The PDK used here is IHP SG13G2 with a modified .lib file: the timing, capacitance and power values were changed, while the .lef, .gds and wire RC files are unchanged. All results below are for the modified .lib, and differ from what the original PDK gives.

===== src/rtl/timer_bank_if.sv =====
`default_nettype none
// ---------------------------------------------------------------------------
// timer_bank_if : device-bus port bundle for timer_bank
// Rev 1.0
// ---------------------------------------------------------------------------
interface timer_bank_if;
  logic [31:0] addr;
  logic        re;
  logic [3:0]  we;
  logic [31:0] wdata;
  logic [31:0] rdata;
  logic        hit;
  logic        addr_err;

  modport master (output addr, re, we, wdata, input rdata, hit, addr_err);
  modport slave  (input addr, re, we, wdata, output rdata, hit, addr_err);
endinterface
`default_nettype wire


===== src/rtl/timer_bank.sv =====
`default_nettype none
// ---------------------------------------------------------------------------
// timer_bank : NUM_CH prescaled down-counting timers with sticky IRQs
// Rev 1.0
// ---------------------------------------------------------------------------
module timer_bank #(
  parameter int          NUM_CH    = 4,
  parameter logic [31:0] BASE_ADDR = 32'h0000_7f00,
  parameter int          CH_STRIDE = 16,
  parameter int          COUNT_W   = 32
) (
  input  wire logic        clk,
  input  wire logic        reset,
  timer_bank_if.slave      bus,
  output logic [NUM_CH-1:0] irq,
  output logic              irq_any
);

  localparam int          c_SHIFT   = $clog2(CH_STRIDE);
  localparam int          c_CH_W    = (NUM_CH > 1) ? $clog2(NUM_CH) : 1;
  localparam logic [31:0] c_SPAN    = 32'(NUM_CH * CH_STRIDE);
  localparam logic [31:0] c_HI_MASK = 32'(CH_STRIDE - 1) & ~32'hF;

  typedef enum logic [1:0] {
    S_IDLE = 2'd0,
    S_LOAD = 2'd1,
    S_CNT  = 2'd2,
    S_INT  = 2'd3
  } state_t;

  logic [31:0]       w_off;
  logic              w_hit;
  logic              w_in_regs;
  logic [c_CH_W-1:0] w_ch;
  logic [1:0]        w_reg;
  logic              w_we_any;
  logic              w_we_full;
  logic              w_err;
  logic              w_wr;
  logic [31:0]       w_rd_word [NUM_CH];

  assign w_off     = bus.addr - BASE_ADDR;
  assign w_hit     = (bus.addr >= BASE_ADDR) && (w_off < c_SPAN);
  assign w_in_regs = ((w_off & c_HI_MASK) == 32'd0);
  assign w_ch      = w_off[c_SHIFT +: c_CH_W];
  assign w_reg     = bus.addr[3:2];
  assign w_we_any  = |bus.we;
  assign w_we_full = &bus.we;

  // Misaligned, partial-word and COUNT writes are all reported as bus errors.
  assign w_err = w_hit && (bus.re || w_we_any) &&
                 ((bus.addr[1:0] != 2'b00) || (w_we_any && !w_we_full) ||
                  (w_we_full && (w_reg == 2'd2)));
  assign w_wr  = w_hit && w_we_full && !w_err && w_in_regs;

  assign bus.hit      = w_hit;
  assign bus.addr_err = w_err;
  assign bus.rdata    = (w_hit && bus.re && !w_err && w_in_regs) ? w_rd_word[w_ch] : 32'd0;
  assign irq_any      = |irq;

  for (genvar i = 0; i < NUM_CH; i++) begin : g_ch
    localparam logic [c_CH_W-1:0] c_IDX = c_CH_W'(i);

    logic               r_en;
    logic [1:0]         r_mode;
    logic               r_im;
    logic               r_pend;
    logic [COUNT_W-1:0] r_preset;
    logic [COUNT_W-1:0] r_count;
    logic [COUNT_W-1:0] r_div;
    logic [COUNT_W-1:0] r_presc;
    state_t             r_state;

    logic w_sel;
    logic w_ctrl_wr;
    logic w_tick;

    assign w_sel     = w_wr && (w_ch == c_IDX);
    assign w_ctrl_wr = w_sel && (w_reg == 2'd0);
    assign w_tick    = (r_presc == r_div);

    always_ff @(posedge clk or negedge reset) begin
      if (!reset) begin
        r_en     <= 1'b0;
        r_mode   <= 2'b00;
        r_im     <= 1'b0;
        r_pend   <= 1'b0;
        r_preset <= '0;
        r_count  <= '0;
        r_div    <= '0;
        r_presc  <= '0;
        r_state  <= S_IDLE;
      end else begin
        if (w_sel && (w_reg == 2'd1)) r_preset <= bus.wdata[COUNT_W-1:0];
        if (w_sel && (w_reg == 2'd3)) r_div    <= bus.wdata[COUNT_W-1:0];
        // A CTRL write overrides the FSM, so its pending clear beats any set.
        if (w_ctrl_wr) begin
          r_en    <= bus.wdata[0];
          r_mode  <= bus.wdata[2:1];
          r_im    <= bus.wdata[3];
          r_pend  <= 1'b0;
          r_state <= bus.wdata[0] ? S_LOAD : S_IDLE;
        end else begin
          case (r_state)
            S_IDLE: if (r_en) r_state <= S_LOAD;
            S_LOAD: begin
              r_count <= r_preset;
              r_presc <= '0;
              r_state <= S_CNT;
            end
            S_CNT: begin
              if (!r_en) begin
                r_state <= S_IDLE;
              end else if (w_tick) begin
                r_presc <= '0;
                if (r_count > COUNT_W'(1)) begin
                  r_count <= r_count - COUNT_W'(1);
                end else begin
                  r_count <= '0;
                  r_state <= S_INT;
                  if (r_mode != 2'b01) r_pend <= 1'b1;
                end
              end else begin
                r_presc <= r_presc + COUNT_W'(1);
              end
            end
            S_INT: begin
              if (r_mode == 2'b01) begin
                r_state <= S_LOAD;
              end else begin
                r_en    <= 1'b0;
                r_state <= S_IDLE;
              end
            end
            default: r_state <= S_IDLE;
          endcase
        end
      end
    end

    assign irq[i] = r_im && (r_pend || ((r_state == S_INT) && (r_mode == 2'b01)));

    assign w_rd_word[i] = (w_reg == 2'd0) ? {28'd0, r_im, r_mode, r_en} :
                          (w_reg == 2'd1) ? 32'(r_preset) :
                          (w_reg == 2'd2) ? 32'(r_count)  :
                                            32'(r_div);
  end

endmodule
`default_nettype wire


===== src/flat_wrapper.sv =====
// flat-port wrapper written by rule: the top's interface ports become plain ports
module timer_bank_flat 
#(
  parameter int          NUM_CH    = 4,
  parameter logic [31:0] BASE_ADDR = 32'h0000_7f00,
  parameter int          CH_STRIDE = 16,
  parameter int          COUNT_W   = 32
)
  (clk, reset, irq, irq_any, bus_addr, bus_re, bus_we, bus_wdata, bus_rdata, bus_hit, bus_addr_err);
  timer_bank_if bus_i ();
  input  wire logic clk;
  input  wire logic reset;
  output logic [NUM_CH-1:0] irq;
  output logic irq_any;
  input wire logic [$bits(bus_i.addr)-1:0] bus_addr;
  input wire logic [$bits(bus_i.re)-1:0] bus_re;
  input wire logic [$bits(bus_i.we)-1:0] bus_we;
  input wire logic [$bits(bus_i.wdata)-1:0] bus_wdata;
  output wire logic [$bits(bus_i.rdata)-1:0] bus_rdata;
  output wire logic [$bits(bus_i.hit)-1:0] bus_hit;
  output wire logic [$bits(bus_i.addr_err)-1:0] bus_addr_err;
  assign bus_i.addr = bus_addr;
  assign bus_i.re = bus_re;
  assign bus_i.we = bus_we;
  assign bus_i.wdata = bus_wdata;
  assign bus_rdata = bus_i.rdata;
  assign bus_hit = bus_i.hit;
  assign bus_addr_err = bus_i.addr_err;
  timer_bank #(.NUM_CH(NUM_CH), .BASE_ADDR(BASE_ADDR), .CH_STRIDE(CH_STRIDE), .COUNT_W(COUNT_W)) u_core (.clk(clk), .reset(reset), .bus(bus_i), .irq(irq), .irq_any(irq_any));
endmodule

===== config.mk =====
export PLATFORM = ihp-sg13g2
export DESIGN_NAME = timer_bank_flat
export DESIGN_NICKNAME = d
export VERILOG_FILES = /design/src/rtl/timer_bank_if.sv /design/src/rtl/timer_bank.sv /design/src/flat_wrapper.sv
export SDC_FILE = /design/constraint.sdc
export NUM_CORES = 1
export LEC_CHECK = 0
export CORE_MARGIN = 20
export CORE_UTILIZATION = 45
export DETAILED_ROUTE_END_ITERATION = 12
export DONT_BUFFER_PORTS = 1
export GPL_TIMING_DRIVEN = 0
export LIB_FILES = /design/modified/sg13g2_stdcell_typ_1p20V_25C.lib
export PLACE_DENSITY = 0.62
export SLEW_MARGIN = 20
export SYNTH_ARGS = -nofsm -noshare
export SYNTH_HDL_FRONTEND = slang
export SYNTH_SLANG_ARGS = --single-unit

===== constraint.sdc =====
create_clock -name clk -period 2.75 [get_ports clk]
set_clock_uncertainty 0.1 [all_clocks]
set_input_delay 0.275 -clock clk [delete_from_list [all_inputs] [get_ports clk]]
set_output_delay 0.275 -clock clk [all_outputs]
set_load 0.01 [all_outputs]

===== ihp-sg13g2_excerpts/config.mk =====
# From ihp-sg13g2/config.mk (excerpt)
# The design's config.mk overrides what is set with ?=.
export DONT_USE_CELLS += \
sg13g2_lgcp_1 \
sg13g2_sighold \
sg13g2_slgcp_1 \
sg13g2_dfrbp_2
export MIN_ROUTING_LAYER    ?= Metal2
export MAX_ROUTING_LAYER    ?= Metal5

===== ihp-sg13g2_excerpts/tech.lef =====
# From ihp-sg13g2/lef/sg13g2_tech.lef (excerpt)
LAYER Metal1
  TYPE ROUTING ;
  DIRECTION HORIZONTAL ;
  PITCH 0.42 ;
  WIDTH 0.16 ;
END Metal1
LAYER Metal2
  TYPE ROUTING ;
  DIRECTION VERTICAL ;
  PITCH 0.48 ;
  WIDTH 0.20 ;
END Metal2
LAYER Metal3
  TYPE ROUTING ;
  DIRECTION HORIZONTAL ;
  PITCH 0.42 ;
  WIDTH 0.20 ;
END Metal3
LAYER Metal4
  TYPE ROUTING ;
  DIRECTION VERTICAL ;
  PITCH 0.48 ;
  WIDTH 0.20 ;
END Metal4
LAYER Metal5
  TYPE ROUTING ;
  DIRECTION HORIZONTAL ;
  PITCH 0.42 ;
  WIDTH 0.20 ;
END Metal5
# From ihp-sg13g2/lef/sg13g2_stdcell.lef (excerpt)
SITE CoreSite
  CLASS CORE ;
  SIZE 0.48 BY 3.78 ;
END CoreSite

===== ihp-sg13g2_excerpts/setRC.tcl =====
# From ihp-sg13g2/setRC.tcl (excerpt)
# kohm/um and pF/um, for estimates until the routed wires are extracted.
set_layer_rc -layer Metal2 -resistance 2.53519E-03 -capacitance 1.69121E-04
set_layer_rc -layer Metal3 -resistance 1.54329E-03 -capacitance 1.82832E-04
set_layer_rc -layer Metal4 -resistance 6.31424E-04 -capacitance 1.66454E-04
set_layer_rc -layer Metal5 -resistance 6.84051E-04 -capacitance 8.57431E-05
set_wire_rc -signal -resistance 2.07259E-03 -capacitance 1.73072E-04
set_wire_rc -clock -resistance 2.48603E-03 -capacitance 1.44812E-04

===== ihp-sg13g2_excerpts/modified/cells.lib =====
/* modified .lib (not the original values) */
/* An excerpt, not the whole library; the values are the modified ones that the flow read. It holds,
   for a selection of cell families, the type with the most total area after synthesis (run 1). It
   also covers part of the worst setup path after synthesis (run 1). Some of that path's arcs have
   their delay table, with only the index points near the path's slews and loads. Where several
   tables fit an arc's edges, the slowest sets its delay; tables that set no delay on this path are
   left out. Further tables are examples, with their first few index points only. Everything else is
   left out. */
/* /design/modified/sg13g2_stdcell_typ_1p20V_25C.lib (modified) */
library (sg13g2_stdcell_typ_1p20V_25C) {
  delay_model : table_lookup;
  capacitive_load_unit (1,pf);
  leakage_power_unit : "1pW";
  time_unit : "1ns";
  voltage_unit : "1V";
  nom_voltage : 1.2;
  power_lut_template (POWER_7x7ds1) {
    variable_1 : input_transition_time;
    variable_2 : total_output_net_capacitance;
  }
  lu_table_template (TIMING_DELAY_7x7ds1) {
    variable_1 : input_net_transition;
    variable_2 : total_output_net_capacitance;
  }
  power_lut_template (passive_POWER_7x1ds1) {
    variable_1 : input_transition_time;
  }
  cell (sg13g2_a22oi_1) {
    area : 10.8486;
    cell_leakage_power : 69.4325;
    pin (Y) {
      direction : "output";
      function : "!((A1*A2)+(B1*B2))";
      timing () {
        related_pin : "B1";
        timing_sense : negative_unate;
        timing_type : combinational;
        when : "(A1 * !A2)";
        cell_rise (TIMING_DELAY_7x7ds1) {
          index_1 ("0.0186, 0.0966, 0.174");
          index_2 ("0.001, 0.0234, 0.039");
          values ( \
            "0.0404787, 0.134392, 0.198435", \
            "0.0621915, 0.159911, 0.224152", \
            "0.0770016, 0.18434, 0.249099" \
          );
        }
      }
    }
    pin (A1) {
      direction : "input";
      capacitance : 0.00350708;
      rise_capacitance : 0.00348104;
      fall_capacitance : 0.00353311;
    }
    pin (A2) {
      direction : "input";
      capacitance : 0.00349813;
      rise_capacitance : 0.00355618;
      fall_capacitance : 0.00344009;
    }
    pin (B1) {
      direction : "input";
      capacitance : 0.00343279;
      rise_capacitance : 0.00358781;
      fall_capacitance : 0.00327779;
    }
    pin (B2) {
      direction : "input";
      capacitance : 0.00340739;
      rise_capacitance : 0.00347903;
      fall_capacitance : 0.00333576;
    }
  }
  cell (sg13g2_and2_1) {
    area : 9.072;
    cell_leakage_power : 89.4465;
    pin (X) {
      direction : "output";
      function : "(A*B)";
      timing () {
        related_pin : "A";
        timing_sense : positive_unate;
        timing_type : combinational;
        cell_rise (TIMING_DELAY_7x7ds1) {
          index_1 ("0.0186, 0.0966, 0.174");
          index_2 ("0.001, 0.0234");
          values ( \
            "0.0543639, 0.110767", \
            "0.0807595, 0.137961", \
            "0.098081, 0.15596" \
          );
        }
      }
    }
    pin (A) {
      direction : "input";
      capacitance : 0.00287309;
      rise_capacitance : 0.00287514;
      fall_capacitance : 0.00287104;
    }
    pin (B) {
      direction : "input";
      capacitance : 0.00286582;
      rise_capacitance : 0.00292613;
      fall_capacitance : 0.0028055;
    }
  }
  cell (sg13g2_buf_1) {
    area : 7.2576;
    pin (X) {
      direction : "output";
      function : "A";
      timing () {
        related_pin : "A";
        timing_sense : positive_unate;
        timing_type : combinational;
        cell_rise (TIMING_DELAY_7x7ds1) {
          index_1 ("0.0186, 0.0966");
          index_2 ("0.108, 0.18");
          values ( \
            "0.368517, 0.578779", \
            "0.404275, 0.614435" \
          );
        }
      }
    }
    pin (A) {
      direction : "input";
      capacitance : 0.00269343;
      rise_capacitance : 0.00272835;
      fall_capacitance : 0.00265852;
    }
  }
  cell (sg13g2_buf_2) {
    area : 9.072;
    cell_leakage_power : 105.296;
    pin (X) {
      direction : "output";
      function : "A";
      timing () {
        related_pin : "A";
        timing_sense : positive_unate;
        timing_type : combinational;
        cell_rise (TIMING_DELAY_7x7ds1) {
          index_1 ("0.0186, 0.0966");
          index_2 ("0.001, 0.0468");
          values ( \
            "0.0588717, 0.132512", \
            "0.0981838, 0.172959" \
          );
        }
      }
    }
    pin (A) {
      direction : "input";
      capacitance : 0.00311692;
      rise_capacitance : 0.00316897;
      fall_capacitance : 0.00306487;
    }
  }
  cell (sg13g2_dfrbpq_1) {
    area : 48.9888;
    cell_leakage_power : 311.415;
    pin (Q) {
      direction : "output";
      function : "IQ";
      timing () {
        related_pin : "CLK";
        timing_sense : non_unate;
        timing_type : rising_edge;
        cell_rise (TIMING_DELAY_7x7ds1) {
          index_1 ("0.0186, 0.0966, 0.174");
          index_2 ("0.001, 0.0234, 0.039");
          values ( \
            "0.123486, 0.175029, 0.209249", \
            "0.153168, 0.205165, 0.239476", \
            "0.173446, 0.225348, 0.25965" \
          );
        }
      }
    }
    pin (CLK) {
      direction : "input";
      capacitance : 0.00337901;
      rise_capacitance : 0.00362261;
      fall_capacitance : 0.00309481;
      internal_power () {
        rise_power (passive_POWER_7x1ds1) {
          index_1 ("0.0186, 0.0966, 0.174");
          values ( \
            "0.00706995, 0.00682272, 0.00683962" \
          );
        }
      }
    }
    pin (D) {
      direction : "input";
      capacitance : 0.00173194;
      rise_capacitance : 0.00171963;
      fall_capacitance : 0.00174426;
    }
    pin (RESET_B) {
      direction : "input";
      capacitance : 0.00620573;
      rise_capacitance : 0.00621784;
      fall_capacitance : 0.00619562;
    }
    ff (IQ,IQN) {
      clear : "RESET_B'";
      clocked_on : "CLK";
      next_state : "D";
    }
  }
  cell (sg13g2_inv_1) {
    area : 5.4432;
    cell_leakage_power : 30.2415;
    pin (Y) {
      direction : "output";
      function : "!(A)";
      timing () {
        related_pin : "A";
        timing_sense : negative_unate;
        timing_type : combinational;
        cell_rise (TIMING_DELAY_7x7ds1) {
          index_1 ("0.0186, 0.0966");
          index_2 ("0.001, 0.0234");
          values ( \
            "0.0178913, 0.0738603", \
            "0.0346551, 0.11082" \
          );
        }
      }
    }
    pin (A) {
      direction : "input";
      capacitance : 0.00332624;
      rise_capacitance : 0.00338627;
      fall_capacitance : 0.00326622;
    }
  }
  cell (sg13g2_mux2_1) {
    area : 18.144;
    cell_leakage_power : 140.413;
    pin (X) {
      direction : "output";
      function : "(!S*A0)+(S*A1)";
      timing () {
        related_pin : "A1";
        timing_sense : positive_unate;
        timing_type : combinational;
        cell_fall (TIMING_DELAY_7x7ds1) {
          index_1 ("0.0186, 0.0966, 0.174");
          index_2 ("0.001, 0.0234, 0.039");
          values ( \
            "0.0843843, 0.149438, 0.182078", \
            "0.111947, 0.17786, 0.21067", \
            "0.132848, 0.20061, 0.233659" \
          );
        }
      }
      internal_power () {
        related_pin : "S";
        rise_power (POWER_7x7ds1) {
          index_1 ("0.0186, 0.0966, 0.174");
          index_2 ("0.001, 0.0234");
          values ( \
            "0.008986, 0.0093628", \
            "0.00889558, 0.00925326", \
            "0.00886469, 0.00915228" \
          );
        }
      }
    }
    pin (A0) {
      direction : "input";
      capacitance : 0.00369813;
      rise_capacitance : 0.0037546;
      fall_capacitance : 0.00364165;
    }
    pin (A1) {
      direction : "input";
      capacitance : 0.00383653;
      rise_capacitance : 0.00389278;
      fall_capacitance : 0.00378029;
    }
    pin (S) {
      direction : "input";
      capacitance : 0.00671691;
      rise_capacitance : 0.00677846;
      fall_capacitance : 0.00665536;
    }
  }
  cell (sg13g2_mux4_1) {
    area : 38.1024;
    pin (X) {
      direction : "output";
      function : "(A0*(!S0*!S1))+(A1*(S0*!S1))+(A2*(!S0*S1))+(A3*(S0*S1))";
      timing () {
        related_pin : "S0";
        timing_sense : negative_unate;
        timing_type : combinational;
        when : "(A2 * !A3 * S1)";
        cell_fall (TIMING_DELAY_7x7ds1) {
          index_1 ("0.174, 0.3294, 0.6408");
          index_2 ("0.001, 0.0234");
          values ( \
            "0.225926, 0.296148", \
            "0.258258, 0.328314", \
            "0.306561, 0.37685" \
          );
        }
      }
    }
    pin (A0) {
      direction : "input";
      capacitance : 0.00370059;
      rise_capacitance : 0.00375842;
      fall_capacitance : 0.00364276;
    }
    pin (A1) {
      direction : "input";
      capacitance : 0.00367045;
      rise_capacitance : 0.00372473;
      fall_capacitance : 0.00361619;
    }
    pin (A2) {
      direction : "input";
      capacitance : 0.0036988;
      rise_capacitance : 0.00375432;
      fall_capacitance : 0.00364327;
    }
    pin (A3) {
      direction : "input";
      capacitance : 0.00378094;
      rise_capacitance : 0.00383491;
      fall_capacitance : 0.00372695;
    }
    pin (S0) {
      direction : "input";
      capacitance : 0.0109709;
      rise_capacitance : 0.0130748;
      fall_capacitance : 0.00886698;
    }
    pin (S1) {
      direction : "input";
      capacitance : 0.00667401;
      rise_capacitance : 0.00674749;
      fall_capacitance : 0.00660052;
    }
  }
  cell (sg13g2_nand4_1) {
    area : 10.8864;
    cell_leakage_power : 50.3645;
    pin (Y) {
      direction : "output";
      function : "!(A*B*C*D)";
      timing () {
        related_pin : "A";
        timing_sense : negative_unate;
        timing_type : combinational;
        cell_rise (TIMING_DELAY_7x7ds1) {
          index_1 ("0.0186, 0.0966");
          index_2 ("0.001, 0.0234");
          values ( \
            "0.0264368, 0.0880298", \
            "0.0509495, 0.129978" \
          );
        }
      }
    }
    pin (A) {
      direction : "input";
      capacitance : 0.00287103;
      rise_capacitance : 0.00290247;
      fall_capacitance : 0.00283958;
    }
    pin (B) {
      direction : "input";
      capacitance : 0.00301034;
      rise_capacitance : 0.00310698;
      fall_capacitance : 0.00291369;
    }
    pin (C) {
      direction : "input";
      capacitance : 0.00302907;
      rise_capacitance : 0.00313842;
      fall_capacitance : 0.00291972;
    }
    pin (D) {
      direction : "input";
      capacitance : 0.00299934;
      rise_capacitance : 0.00312127;
      fall_capacitance : 0.00287742;
    }
  }
  cell (sg13g2_nor2_1) {
    area : 7.2576;
    cell_leakage_power : 33.9986;
    pin (Y) {
      direction : "output";
      function : "!(A+B)";
      timing () {
        related_pin : "B";
        timing_sense : negative_unate;
        timing_type : combinational;
        cell_fall (TIMING_DELAY_7x7ds1) {
          index_1 ("0.0186, 0.0966, 0.174");
          index_2 ("0.001, 0.0234, 0.039");
          values ( \
            "0.0149183, 0.0501436, 0.0735835", \
            "0.0293736, 0.0814511, 0.10689", \
            "0.0370896, 0.104827, 0.134768" \
          );
        }
      }
    }
    pin (A) {
      direction : "input";
      capacitance : 0.00282783;
      rise_capacitance : 0.00280133;
      fall_capacitance : 0.00285434;
    }
    pin (B) {
      direction : "input";
      capacitance : 0.00271473;
      rise_capacitance : 0.00278328;
      fall_capacitance : 0.00264617;
    }
  }
  cell (sg13g2_o21ai_1) {
    area : 9.072;
    cell_leakage_power : 58.2544;
    pin (Y) {
      direction : "output";
      function : "!((A1+A2)*B1)";
      timing () {
        related_pin : "A1";
        timing_sense : negative_unate;
        timing_type : combinational;
        cell_rise (TIMING_DELAY_7x7ds1) {
          index_1 ("0.0186, 0.0966, 0.174");
          index_2 ("0.001, 0.0234");
          values ( \
            "0.0728572, 0.243753", \
            "0.10393, 0.279075", \
            "0.124134, 0.309304" \
          );
        }
      }
      internal_power () {
        related_pin : "B1";
        rise_power (POWER_7x7ds1) {
          index_1 ("0.0186, 0.0966, 0.174");
          index_2 ("0.001, 0.0234, 0.039");
          values ( \
            "0.00139817, 0.00182217, 0.00181587", \
            "0.00127155, 0.00162731, 0.00165948", \
            "0.00139397, 0.00150788, 0.00162045" \
          );
        }
      }
    }
    pin (A1) {
      direction : "input";
      capacitance : 0.00364127;
      rise_capacitance : 0.00374131;
      fall_capacitance : 0.00354123;
    }
    pin (A2) {
      direction : "input";
      capacitance : 0.00360785;
      rise_capacitance : 0.00380974;
      fall_capacitance : 0.00340595;
    }
    pin (B1) {
      direction : "input";
      capacitance : 0.0034664;
      rise_capacitance : 0.00356359;
      fall_capacitance : 0.00336921;
    }
  }
  cell (sg13g2_or3_1) {
    area : 12.7008;
    cell_leakage_power : 78.0307;
    pin (X) {
      direction : "output";
      function : "(A+B+C)";
      timing () {
        related_pin : "A";
        timing_sense : positive_unate;
        timing_type : combinational;
        cell_rise (TIMING_DELAY_7x7ds1) {
          index_1 ("0.0186, 0.0966");
          index_2 ("0.001, 0.0234, 0.039");
          values ( \
            "0.0426072, 0.08725, 0.116099", \
            "0.0695917, 0.114495, 0.143317" \
          );
        }
      }
    }
    pin (A) {
      direction : "input";
      capacitance : 0.00262017;
      rise_capacitance : 0.00263086;
      fall_capacitance : 0.0026095;
    }
    pin (B) {
      direction : "input";
      capacitance : 0.00255291;
      rise_capacitance : 0.00259002;
      fall_capacitance : 0.00251579;
    }
    pin (C) {
      direction : "input";
      capacitance : 0.00242711;
      rise_capacitance : 0.00252438;
      fall_capacitance : 0.00232985;
    }
  }
  cell (sg13g2_xnor2_1) {
    area : 14.5152;
    cell_leakage_power : 159.709;
    pin (Y) {
      direction : "output";
      function : "!(A^B)";
      timing () {
        related_pin : "A";
        timing_sense : non_unate;
        timing_type : combinational;
        cell_rise (TIMING_DELAY_7x7ds1) {
          index_1 ("0.0186, 0.0966");
          index_2 ("0.001, 0.0234, 0.039");
          values ( \
            "0.0391652, 0.134219, 0.19897", \
            "0.0589952, 0.15738, 0.222393" \
          );
        }
      }
    }
    pin (A) {
      direction : "input";
      capacitance : 0.00601532;
      rise_capacitance : 0.00605083;
      fall_capacitance : 0.0059798;
    }
    pin (B) {
      direction : "input";
      capacitance : 0.00544449;
      rise_capacitance : 0.00546728;
      fall_capacitance : 0.0054217;
    }
  }
}

# results with the modified .lib
# Word level (Yosys, flattened, before mapping)
# Cells that the tools add are included.
totals:
  in_bits: 71
  elab_cells: 320
  register_bits: 540
op_classes:
  n_reduce_logical: 96
  bitwise: 5
  n_lt_le_gt_ge: 7
  eq_ne: 58
  add_sub_neg: 9
  n_mux: 109
op_table:
  columns: ["op", "n"]
  rows:
  - ["$mux 32", 35]
  - ["$pmux 32 s2", 8]
  - ["$add 32x1->32 const B", 4]
  - ["$eq 32x32->1", 4]
  - ["$gt 32x1->1 const B", 4]
  - ["$sub 32x1->32 const B", 4]
  - ["$bmux 32 s2", 1]
  - ["$reduce_bool 2->1", 25]
  - ["$mux 1", 41]
  - ["$mux 2", 20]
  - ["$ne 2x1->1 const B", 20]
  - ["$logic_and 1x1->1", 33]
  - ["$ge 32x15->1 const B", 1]
  - ["$lt 32x7->1 const B", 1]
  - ["$ne 4x4->1 const B", 8]
  - ["$pmux 2 s4", 4]
  - ["$sub 32x15->32 const B", 1]
  - ["$eq 2x2->1 const B", 12]
  - ["$reduce_and 3->1", 8]
  - ["$eq 2x1->1 const B", 10]
  - ["$reduce_and 4->1", 5]
  - ["$reduce_and 5->1", 4]
  - ["$logic_not 2->1", 6]
  - ["$ne 3x1->1 const B", 4]
  - ["7 further kinds", 21]

# Longest topological paths before layout
# Gate-level depths: netlist (run 1).
logic_depth:
  ltp_word: 12
  mapped_depth: 14
  mapped_depth_nobuf: 8

# Worst setup path before layout (run 1)
# Ideal clock, no wire load.
synth_timing:
  path_type: "in2out"
  start: "input bus_addr[4]"
  end: "output bus_rdata[13]"
  arrival_time_ns: 1.335
  cell_stages: 6
  required_ns: 2.375
  path_buffers: 2
  path_slack_ns: 1.040
  path_cell_list: "buf_2 > buf_1 > mux4_1 > mux2_1 > a22oi_1 > nor2_1"
synth_between:
  elab_chain_len: 8
synth_rtl:
  columns: ["element", "line", "rtl"]
  rows:
  - ["from (decl)", "flat_wrapper.sv:15", "input wire logic [$bits(bus_i.addr)-1:0] bus_addr;"]
  - ["$sub 32x15->32", "timer_bank.sv:42", "assign w_off = bus.addr - BASE_ADDR;"]
  - ["$lt 32x7->1", "timer_bank.sv:43", "assign w_hit = (bus.addr >= BASE_ADDR) && (w_off < c_SPAN);"]
  - ["$logic_and 1x1->1", "timer_bank.sv:43", null]
  - ["$logic_and 1x1->1 (2 in series)", "timer_bank.sv:51", "assign w_err = w_hit && (bus.re || w_we_any) &&"]
  - ["$logic_not 1->1", "timer_bank.sv:58", "assign bus.rdata = (w_hit && bus.re && !w_err && w_in_regs) ? w_rd_word[w_ch] : 32'd0;"]
  - ["$logic_and 1x1->1", "timer_bank.sv:58", null]
  - ["$mux 32 (*)", "timer_bank.sv:58", null]
  - ["to (decl)", "flat_wrapper.sv:19", "output wire logic [$bits(bus_i.rdata)-1:0] bus_rdata;"]
# Mark *: on every way between the ends. The rest lies on a longest branch, timed or not. The select of a mux whose other input is x is not followed.

# Worst setup path after layout (run 1)
layout_timing:
  start: "input bus_addr[4]"
  end: "output bus_rdata[24]"
# The elaborated chain is that of the path after synthesis.

# The excerpt's cells in the synthesized netlist (run 1)
synth_cells_by_type:
  columns: ["lib_cell", "n", "area_um2"]
  rows:
  - ["dfrbpq_1", 540, 26454.0]
  - ["mux2_1", 305, 5533.9]
  - ["mux4_1", 91, 3467.3]
  - ["o21ai_1", 307, 2785.1]
  - ["xnor2_1", 172, 2496.6]
  - ["nor2_1", 283, 2053.9]
  - ["a22oi_1", 163, 1768.3]
  - ["buf_2", 136, 1233.8]
  - ["buf_1", 152, 1103.2]
  - ["nand4_1", 88, 958.0]
  - ["and2_1", 54, 489.9]
  - ["inv_1", 63, 342.9]
  - ["or3_1", 14, 177.8]
  - ["other types (25)", 790, 9297.0]
  - ["all cells", 3158, 58161.7]

# Worst setup path after synthesis (run 1), arc by arc
# Ideal clock, no wire load.
synth_launch:
  path_type: "in2out"
  input_arrival_ns: 0.2750
synth_arcs:
  columns: ["lib_cell", "arc", "edges", "in_slew_ns", "fanout", "output_load_pF", "cell_delay_ns"]
  rows:
  - ["buf_2", "A to X", "rise to rise", 0.0000, 10, 0.0338, 0.1020]
  - ["buf_1", "A to X", "rise to rise", 0.0824, 10, 0.1308, 0.4642]
  - ["mux4_1", "S0 to X", "rise to fall", 0.5639, 1, 0.0038, 0.3034]
  - ["mux2_1", "A1 to X", "fall to fall", 0.0463, 1, 0.0033, 0.1008]
  - ["a22oi_1", "B1 to Y", "fall to rise", 0.0318, 1, 0.0028, 0.0517]
  - ["nor2_1", "B to Y", "rise to fall", 0.0507, 1, 0.0100, 0.0378]
synth_path_end:
  arrival_time_ns: 1.3348
  required_ns: 2.3750
  path_slack_ns: 1.0402

# results with the modified .lib
==> results.yml, run 1 <==
synthesis:
  ys.warnings.count: 1
  syn_inst: 3158
  yosys.area.top_type_share: 0.455
  ys_seq_elements: 540
  avgSynthCellArea_um2: 18.4
  yosysTopAreaCell: "dfrbpq_1"
  syn_nets: 3229
  yosysSeqAreaShare: 0.455
  synth_area_um2: 58200
  synth.distinct_cells: 38
  synthTopCellsByArea: "dfrbpq_1 45%, mux2_1 9.5%, mux4_1 6.0%"
  ys.flop_type: "dfrbpq_1"
floorplanning:
  fp.coreArea_um2: 128000
  die_h_um: 400
  start_util: 0.456
  die-area_um2: 160000
  tapCellCount: 0
  rows: 94
  io_pins: 110
  die_x_um: 400
routing:
  wirelength_um: 178000
  wl_metal3_um: 78000
  drtPass1Iterations: 5
  dr_wl_metal4_um: 19500
  remaining_drc_errors: 0
  dr.max_layer_used: "Metal5"
  vias_per_cell: 7.95
  vias: 27800
  drtIter0Drc: 2681
  wl_per_cell_um: 50.7
  metal2_length_um: 79000
  ant_nets: 0
timing:
  final-hold-violation-count: 7
  setup_tns_ns: 0
  min_period_over_period: 0.987
  max_freq_mhz: 368
  rsz0062_at_grt: "no"
  slew_violations: 0
  slew_headroom: 0.706
  drv_fanout: 1
  setup_violations: 0
  tightest_slew_ns: 0.736
  whs_ns: -0.0508
  min_period_ns: 2.71
place:
  gp_congestion: 0.543
  port_buffers: 0
  place_hpwl_um: 139000
grt:
  antenna_found_initial: 1
  grt_pass1_vias: 26200
  overflow: 0
  grt_pass1_wl_um: 240000
  grt_use_total: 0.138
  grt_max_degree: 360
min_path:
  hold_path.class: "input port to async pin"
critical_path:
  cp_data_arrival_time_ns: 2.34
  worstSetupStartpoint: "bus_addr[4]"
  r2r_start: "u_core.g_ch[2].r_presc[17]"
  endpoint_kind: "output port"
  critPathRequiredTime_ns: 2.38
  worst_path_largest_cell_delay_ns: 0.49
  startpoint_type: "input port"
  path_max_fanout: 8
  crit_type: "input port to output port"
  cp_common_cell: "buf_1"
  slowest_stage: "buf_1"
  path_cells: "buf_2 -> buf_1 -> buf_1 -> buf_2 -> buf_1 -> buf_1 -> mux4_1 -> a22oi_1 -> nor2_1"
run_status:
  violations: "hold timing, fanout limit"
  status: "complete, but fails checks"
power:
  vdd_ir_drop_max_mv: 6.77
  switching_share: 0.233
  pwr-share-seq: 0.422
  p_leak_nw: 2070
  clkPwrFrac: 0.501
  p_int_mw: 12.5
  power.density_nw_per_um2: 253
  combPwrFrac: 0.076
  switchingPower_mw: 3.79
finish:
  n_antenna_cell: 0
  multi_input_area_um2: 26500
  fill_cells: 7013
  area_growth_pct: 10.8
  fin_nets: 3563
  final_util: 0.505
  drive_gt1_frac: 0.114
  seqCellArea_um2: 26500
flow_run:
  drv_cap: 0
clock_tree:
  clock-sinks: 540
  tritoncts: "built"
  clk_latency_ns: 0.38
  cts-root-buf: "buf_16"
  clk_pin_slew_ns: 0.03
  cts_buffer_depth: 3
  htree_levels: 4
  numCtsBuffers: 85
-- per-stage QoR --
stage	total power, mW	setup slack (ns)	std cells	area [µm²]
floorplan	7.68	1.04	3158	58200
global placement	8.00	0.426	3158	58200
detailed placement	8.15	-0.383	3337	59500
CTS	16.2	0.00509	3438	64000
global route	16.7	0.00264	3503	64400
finish	16.3	0.0362	3503	64400
-- final timing paths --
path | to | slack (ns) | cells after the start
worst min register to register | u_core.g_ch[1].r_pend | 0.12 | 2
worst min-delay path | u_core.g_ch[1].r_presc[16] | -0.05 | 0
worst max-delay path | bus_rdata[24] | 0.04 | 9
min in group clk | u_core.g_ch[3].r_preset[3] | 0.09 | 2
max in group asynchronous | u_core.g_ch[3].r_count[14] | 0.97 | 6
worst max register to register | u_core.g_ch[2].r_count[23] | 0.10 | 15
-- Yosys cell counts (54+ instances only) --
library cell / number
xnor2_1: 172
mux4_1: 91
buf_4: 67
nand4_1: 88
a22oi_1: 163
nand3_1: 70
nor4_1: 70
dfrbpq_1: 540
buf_2: 136
o21ai_1: 307
nand2_1: 97
nor3_1: 99
a21o_1: 55
a21oi_1: 80
inv_1: 63
nor2_1: 283
mux2_1: 305
and2_1: 54
buf_1: 152
-- worst max-delay path, delay by kind of cell --
family / cells / cell delay (ns)
multiplexers: 1 / 0.21
AO/OA/AOI/OAI: 1 / 0.15
buffers and inverters: 6 / 1.60
AND/OR/NAND/NOR: 1 / 0.08
-- sequential cells by signal, summed over array words and instances (netlist names) --
register              flops
u_core.g_ch.r_pend        4
u_core.g_ch.r_im          4
u_core.g_ch.r_en          4
u_core.g_ch.r_presc     128
u_core.g_ch.r_count     128
u_core.g_ch.r_mode        8
u_core.g_ch.r_preset    128
u_core.g_ch.r_state       8
u_core.g_ch.r_div       128
-- per-layer routing --
layer / track usage / vias up
Metal5: 0.00236 / -
Metal4: 0.0265 / 54
Metal3: 0.217 / 1766
Metal2: 0.320 / 13600
Metal1: - / 12500
-- timing repair --
item,CTS,global route
hold buffers,3,0
gates resized for setup,8,4
pin swaps,0,1
setup buffers,0,2
setup endpoints to repair,29,13
hold endpoints to repair,9,0
-- final cells by class --
cell class / instances / share of cell area
clock buffer: 97 / 0.0683
multi-input combinational: 2147 / 0.412
timing repair buffer: 247 / 0.0289
buffer: 407 / 0.0748
inverter: 64 / 0.00543
sequential: 540 / 0.410
clock inverter: 1 / 0.000169
-- power groups by stage --
stage | logic [mW] | clock network [mW] | registers [mW]
floorplan | 0.741 | 0 | 6.94
global placement | 1.02 | 0 | 6.98
detailed placement | 1.18 | 0 | 6.97
CTS | 1.19 | 8.15 | 6.91
global route | 1.32 | 8.44 | 6.90
finish | 1.24 | 8.18 | 6.89
-- cell families (layout without fill, tap and decap cells) --
family / Yosys count / count (layout) / share of synthesized area
mux: 396 / 396 / 0.155
buf+inv: 471 / 816 / 0.0889
flops: 540 / 540 / 0.455
simple gates: 952 / 952 / 0.150
xor+xnor: 182 / 182 / 0.0454
compound gates: 617 / 617 / 0.106
-- placed cells by master, fill, tap and decap left out, types with 3 or more instances in the layout --
cell,count
buf_1,382
o21ai_1,307
nor3_1,99
nor4_2,13
xor2_1,10
nand4_1,88
nor2b_1,41
nor2_2,3
buf_16,110
and4_1,21
xnor2_1,172
nand2_2,6
and2_1,54
or2_1,11
buf_4,68
inv_1,63
buf_2,148
a22oi_1,163
dlygate4sd3_1,3
or3_1,14
nand2_1,97
nand3_1,70
or4_1,8
nand3b_1,7
mux4_1,91
dfrbpq_1,540
a221oi_1,11
buf_8,40
a21oi_1,80
nor3_2,6
nand2b_1,47
nor2_1,283
mux2_1,305
a21o_1,55
nor4_1,70
and3_1,13
Power figures use the tool's default switching activity.
==> run 2: changes to the inputs <==
- RECOVER_POWER: not set -> 50
# results with the modified .lib
==> run 2 against run 1 <==
The flow still finishes with violations (hold timing, fanout limit). Global-route usage is the same. Critical path depth is the same. Wire length is essentially flat. Critical endpoint unchanged. Largest cell class unchanged. Highest routed layer unchanged.
==> results.yml, run 2 (synthesized netlist as in run 1, its figures left out) <==
timing:
  max_freq_mhz: 372
  final-hold-violation-count: 7
  setup_violations: 0
  slew_violations: 0
  whs_ns: -0.0522
  drv_fanout: 1
  setup_slack_ns: 0.0598
  rsz0062_at_grt: "no"
  setup_tns_ns: 0
  slew_headroom: 0.705
  min_period_ns: 2.69
  min_period_over_period: 0.978
  tightest_slew_ns: 0.739
finish:
  layout_common_cells: "540 x dfrbpq_1, 409 x buf_1, 307 x o21ai_1, 305 x mux2_1, 284 x nor2_1"
  drive_gt1_frac: 0.103
  fill_cells: 7051
  seqCellArea_um2: 26500
  n_antenna_cell: 0
  stdcell_count: 3503
  multi_input_area_um2: 26500
  design_area_um2: 64100
  fin_nets: 3563
  area_growth_pct: 10.1
  final_util: 0.502
  layout_commonest_cell: "dfrbpq_1"
clock_tree:
  clock-sinks: 540
  numCtsBuffers: 85
  htree_levels: 4
  cts_buffer_depth: 3
  cts-root-buf: "buf_16"
  clk_pin_slew_ns: 0.03
  tritoncts: "built"
  clk_latency_ns: 0.39
power:
  p_total_mw: 16.3
  power.density_nw_per_um2: 255
  p_leak_nw: 2080
  vdd_ir_drop_max_mv: 6.73
floorplanning:
  io_pins: 110
  tapCellCount: 0
  die-area_um2: 160000
  die_h_um: 400
  start_util: 0.456
  fp.coreArea_um2: 128000
  rows: 94
  die_x_um: 400
routing:
  wirelength_um: 178000
  drtPass1Iterations: 5
  drtIter0Drc: 2790
  ant_nets: 0
  vias: 27800
  remaining_drc_errors: 0
  vias_per_cell: 7.92
  wl_per_cell_um: 50.7
place:
  placed_cells: 3337
  port_buffers: 0
  gp_congestion: 0.543
  dpl_cell_area_um2: 59500
  place_hpwl_um: 139000
  dp_slack_ns: -0.383
grt:
  grt_use_total: 0.138
  grt_max_degree: 360
  grt_pass1_wl_um: 240000
  grt_pass1_vias: 26200
  overflow: 0
  antenna_found_initial: 1
critical_path:
  startpoint_type: "input port"
  critPathRequiredTime_ns: 2.38
  crit_type: "input port to output port"
  r2r-end: "u_core.g_ch[2].r_count[23]"
  crit_buf_inv: 6
  path_max_fanout: 8
  r2r_cells: 15
  slowest_stage: "buf_1"
  rrSetupSlack_ns: 0.16
  r2r_start: "u_core.g_ch[2].r_presc[17]"
  cp_data_arrival_time_ns: 2.32
  worst_path_largest_cell_delay_ns: 0.47
  endpoint_kind: "output port"
  cp_common_cell: "buf_1"
  worst_path_dominant_cell_family: "buffers and inverters"
  path_cells: "buf_2 -> buf_1 -> buf_1 -> buf_2 -> buf_1 -> buf_1 -> mux4_1 -> a22oi_1 -> nor2_1"
flow_run:
  drv_cap: 0
run_status:
  status: "complete, but fails checks"
  violations: "hold timing, fanout limit"
min_path:
  hold_path.class: "input port to async pin"
[run 2: power breakdown]
part           internal [mW]  switching, mW
sequential              6.84         0.0482
combinational          0.437          0.790
clock                   5.23           2.97
total                   12.5           3.80
[run 2: worst max-delay path by stage]
stage	slack (ns)	startpoint	depth (start not counted)	end
2_1_floorplan	1.04	bus_addr[4]	6	bus_rdata[13]
3_3_place_gp	0.43	bus_addr[4]	6	bus_rdata[24]
3_5_place_dp	-0.38	bus_addr[5]	11	bus_rdata[30]
4_1_cts	0.005	bus_addr[4]	10	bus_rdata[16]
5_1_grt	0.003	u_core.g_ch[2].r_presc[17]	15	u_core.g_ch[2].r_count[25]
6_report	0.06	bus_addr[4]	9	bus_rdata[24]
[run 2: final cells by class]
| type | count | share of cell area |
|---|---|---|
| sequential | 540 | 0.413 |
| buffer | 407 | 0.0707 |
| timing repair buffer | 247 | 0.0289 |
| multi-input combinational | 2147 | 0.413 |
| clock inverter | 1 | 0.000170 |
| inverter | 64 | 0.00547 |
| clock buffer | 97 | 0.0687 |
[run 2: timing repair]
item,in CTS,in global routing
hold buffers,3,0
setup buffers,0,2
hold endpoints to repair,9,0
resized for setup,8,4
pin swaps,0,1
endpoints found under the setup margin,29,13
[run 2: routing by layer]
layer	vias to the layer above	wire length (µm)	global-route usage
Metal1	12500	-	-
Metal2	13500	79000	0.320
Metal3	1742	78100	0.217
Metal4	66	19400	0.0265
Metal5	-	1170	0.00236
[run 2: worst register-to-register path, stage delays in order (launching register included)]
cell	delay [ns]
dfrbpq_1	0.13
buf_2	0.09
buf_1	0.20
xnor2_1	0.10
nand4_1	0.13
nor4_2	0.17
a21oi_1	0.08
buf_4	0.10
buf_1	0.18
nand3b_1	0.15
buf_4	0.15
buf_8	0.11
buf_1	0.24
buf_8	0.17
buf_1	0.22
o21ai_1	0.15
==> run 3: changes to the inputs <==
- CAP_MARGIN: not set -> 25
- CORE_UTILIZATION: 45 -> 35
- PLACE_DENSITY: 0.62 -> 0.51
# results with the modified .lib
==> run 3 against run 2 <==
The run still ends with hold timing, fanout limit unresolved. Sequential share of layout area increased by 0.22 points. Global-route usage is 2.2 points lower. Design area is 0.52% lower. Hold slack worse by 0.0018 ns. Register-to-register slack improved by 0.02 ns. Sequential power about the same. Critical endpoint is now bus_rdata[6]. Largest cell class unchanged.
==> results.yml, run 3 (synthesized netlist as in run 1, its figures left out) <==
clock_tree:
  clk_pin_slew_ns: 0.03
  cts-root-buf: "buf_16"
  clock-sinks: 540
  htree_levels: 4
  clk_latency_ns: 0.39
  numCtsBuffers: 85
  cts_buffer_depth: 3
  tritoncts: "built"
place:
  port_buffers: 0
  place_hpwl_um: 147000
  gp_congestion: 0.505
  placed_cells: 3338
finish:
  layout_commonest_cell: "dfrbpq_1"
  n_antenna_cell: 0
  area_growth_pct: 9.57
  drive_gt1_frac: 0.0961
  fin_nets: 3566
  stdcell_count: 3506
  fill_cells: 10100
  layout_common_cells: "540 x dfrbpq_1, 434 x buf_1, 307 x o21ai_1, 305 x mux2_1, 284 x nor2_1"
timing:
  tightest_slew_ns: 0.822
  drv_fanout: 1
  setup_violations: 0
  final-hold-violation-count: 29
  whs_ns: -0.0540
  min_period_ns: 2.69
  slew_violations: 0
  slew_headroom: 0.672
  rsz0062_at_grt: "no"
  max_freq_mhz: 372
  min_period_over_period: 0.977
floorplanning:
  io_pins: 110
  start_util: 0.353
  die-area_um2: 200000
  die_x_um: 448
  rows: 107
  fp.coreArea_um2: 165000
  die_h_um: 448
  tapCellCount: 0
run_status:
  violations: "hold timing, fanout limit"
  status: "complete, but fails checks"
grt:
  overflow: 0
  grt_pass1_vias: 26000
  antenna_found_initial: 0
  grt_pass1_wl_um: 250000
  grt_max_degree: 378
  grt_use_total: 0.117
critical_path:
  slowest_stage: "buf_1"
  endpoint_kind: "output port"
  path_cells: "buf_4 -> buf_1 -> buf_1 -> buf_1 -> mux4_1 -> mux2_1 -> a22oi_1 -> nor2_1"
  crit_type: "input port to output port"
  cp_common_cell: "buf_1"
  worst_path_largest_cell_delay_ns: 0.70
  critPathRequiredTime_ns: 2.38
  cp_data_arrival_time_ns: 2.31
  startpoint_type: "input port"
  path_max_fanout: 8
routing:
  drtPass1Iterations: 5
  ant_nets: 0
  wl_per_cell_um: 53.8
  remaining_drc_errors: 0
  drtIter0Drc: 2193
  vias: 26600
  vias_per_cell: 7.59
  wirelength_um: 189000
min_path:
  hold_path.class: "input port to async pin"
power:
  vdd_ir_drop_max_mv: 13.1
  power.density_nw_per_um2: 258
  p_leak_nw: 3110
flow_run:
  drv_cap: 0
## run 3: cell types whose count changed in the layout (fill, tap and decap cells not counted)
cell	before	now
buf_16	109	103
buf_2	144	137
buf_1	409	434
buf_4	57	53
nand2_2	2	1
buf_8	29	24
nand2_1	101	102
## run 3: cell type report
class,instances,area [µm²],share of cell area
sequential,540,26500,0.415
inverter,64,350,0.00549
buffer,407,4180,0.0656
clock inverter,1,10.9,0.000171
multi-input combinational,2147,26500,0.415
clock buffer,97,4400,0.0690
timing repair buffer,250,1870,0.0293
## run 3: critical path: cells and delay by family
family / cells / cell delay (ns)
mux: 2 / 0.47
simple gates: 1 / 0.07
compound gates: 1 / 0.11
buf+inv: 4 / 1.36
## run 3: worst paths after layout
check                      cells past startpoint                        from  slack [ns]                         end
max                                            8                 bus_addr[5]        0.06                bus_rdata[6]
min                                            0                       reset       -0.05   u_core.g_ch[1].r_presc[6]
max reg2reg                                   15  u_core.g_ch[2].r_presc[17]        0.18  u_core.g_ch[2].r_count[21]
min reg2reg                                    2       u_core.g_ch[1].r_pend        0.12       u_core.g_ch[1].r_pend
max in group asynchronous                      7                       reset        0.70  u_core.g_ch[0].r_count[11]
min in group clk                               2       u_core.g_ch[1].r_pend        0.12       u_core.g_ch[1].r_pend
## run 3: power by group
part	switching (mW)	internal [mW]
registers	0.0482	6.84
logic	0.822	0.442
clock network	3.04	5.23
## run 3: layer usage
layer,vias to the layer above,routed length [µm],track usage
Metal4,44,12500,0.00989
Metal5,-,629,0.000403
Metal3,1090,86900,0.194
Metal1,12400,-,-
Metal2,13000,88600,0.271
## run 3: through the flow
| step | util | cell area, µm² | TNS (ns) | setup WS [ns] | total power [mW] |
|---|---|---|---|---|---|
| 2_1_floorplan | - | 58200 | 0 | 1.04 | 7.68 |
| 6_report | 0.387 | 63700 | 0 | 0.0638 | 16.4 |
| 4_1_cts | 0.389 | 64000 | 0 | 0.00154 | 16.4 |
| 3_3_place_gp | 0.353 | 58200 | 0 | 0.122 | 8.06 |
| 3_5_place_dp | 0.361 | 59500 | -19.04 | -0.316 | 8.20 |
| 5_1_grt | 0.387 | 63700 | 0 | 0.000558 | 16.8 |
## run 3: timing repair
action | 4_1_cts | 5_1_grt
resized for setup | 10 | 5
setup endpoints to repair | 29 | 19
gates cloned | 0 | 0
hold buffers | 3 | 0
setup buffers | 0 | 0
hold endpoints to repair | 12 | 0
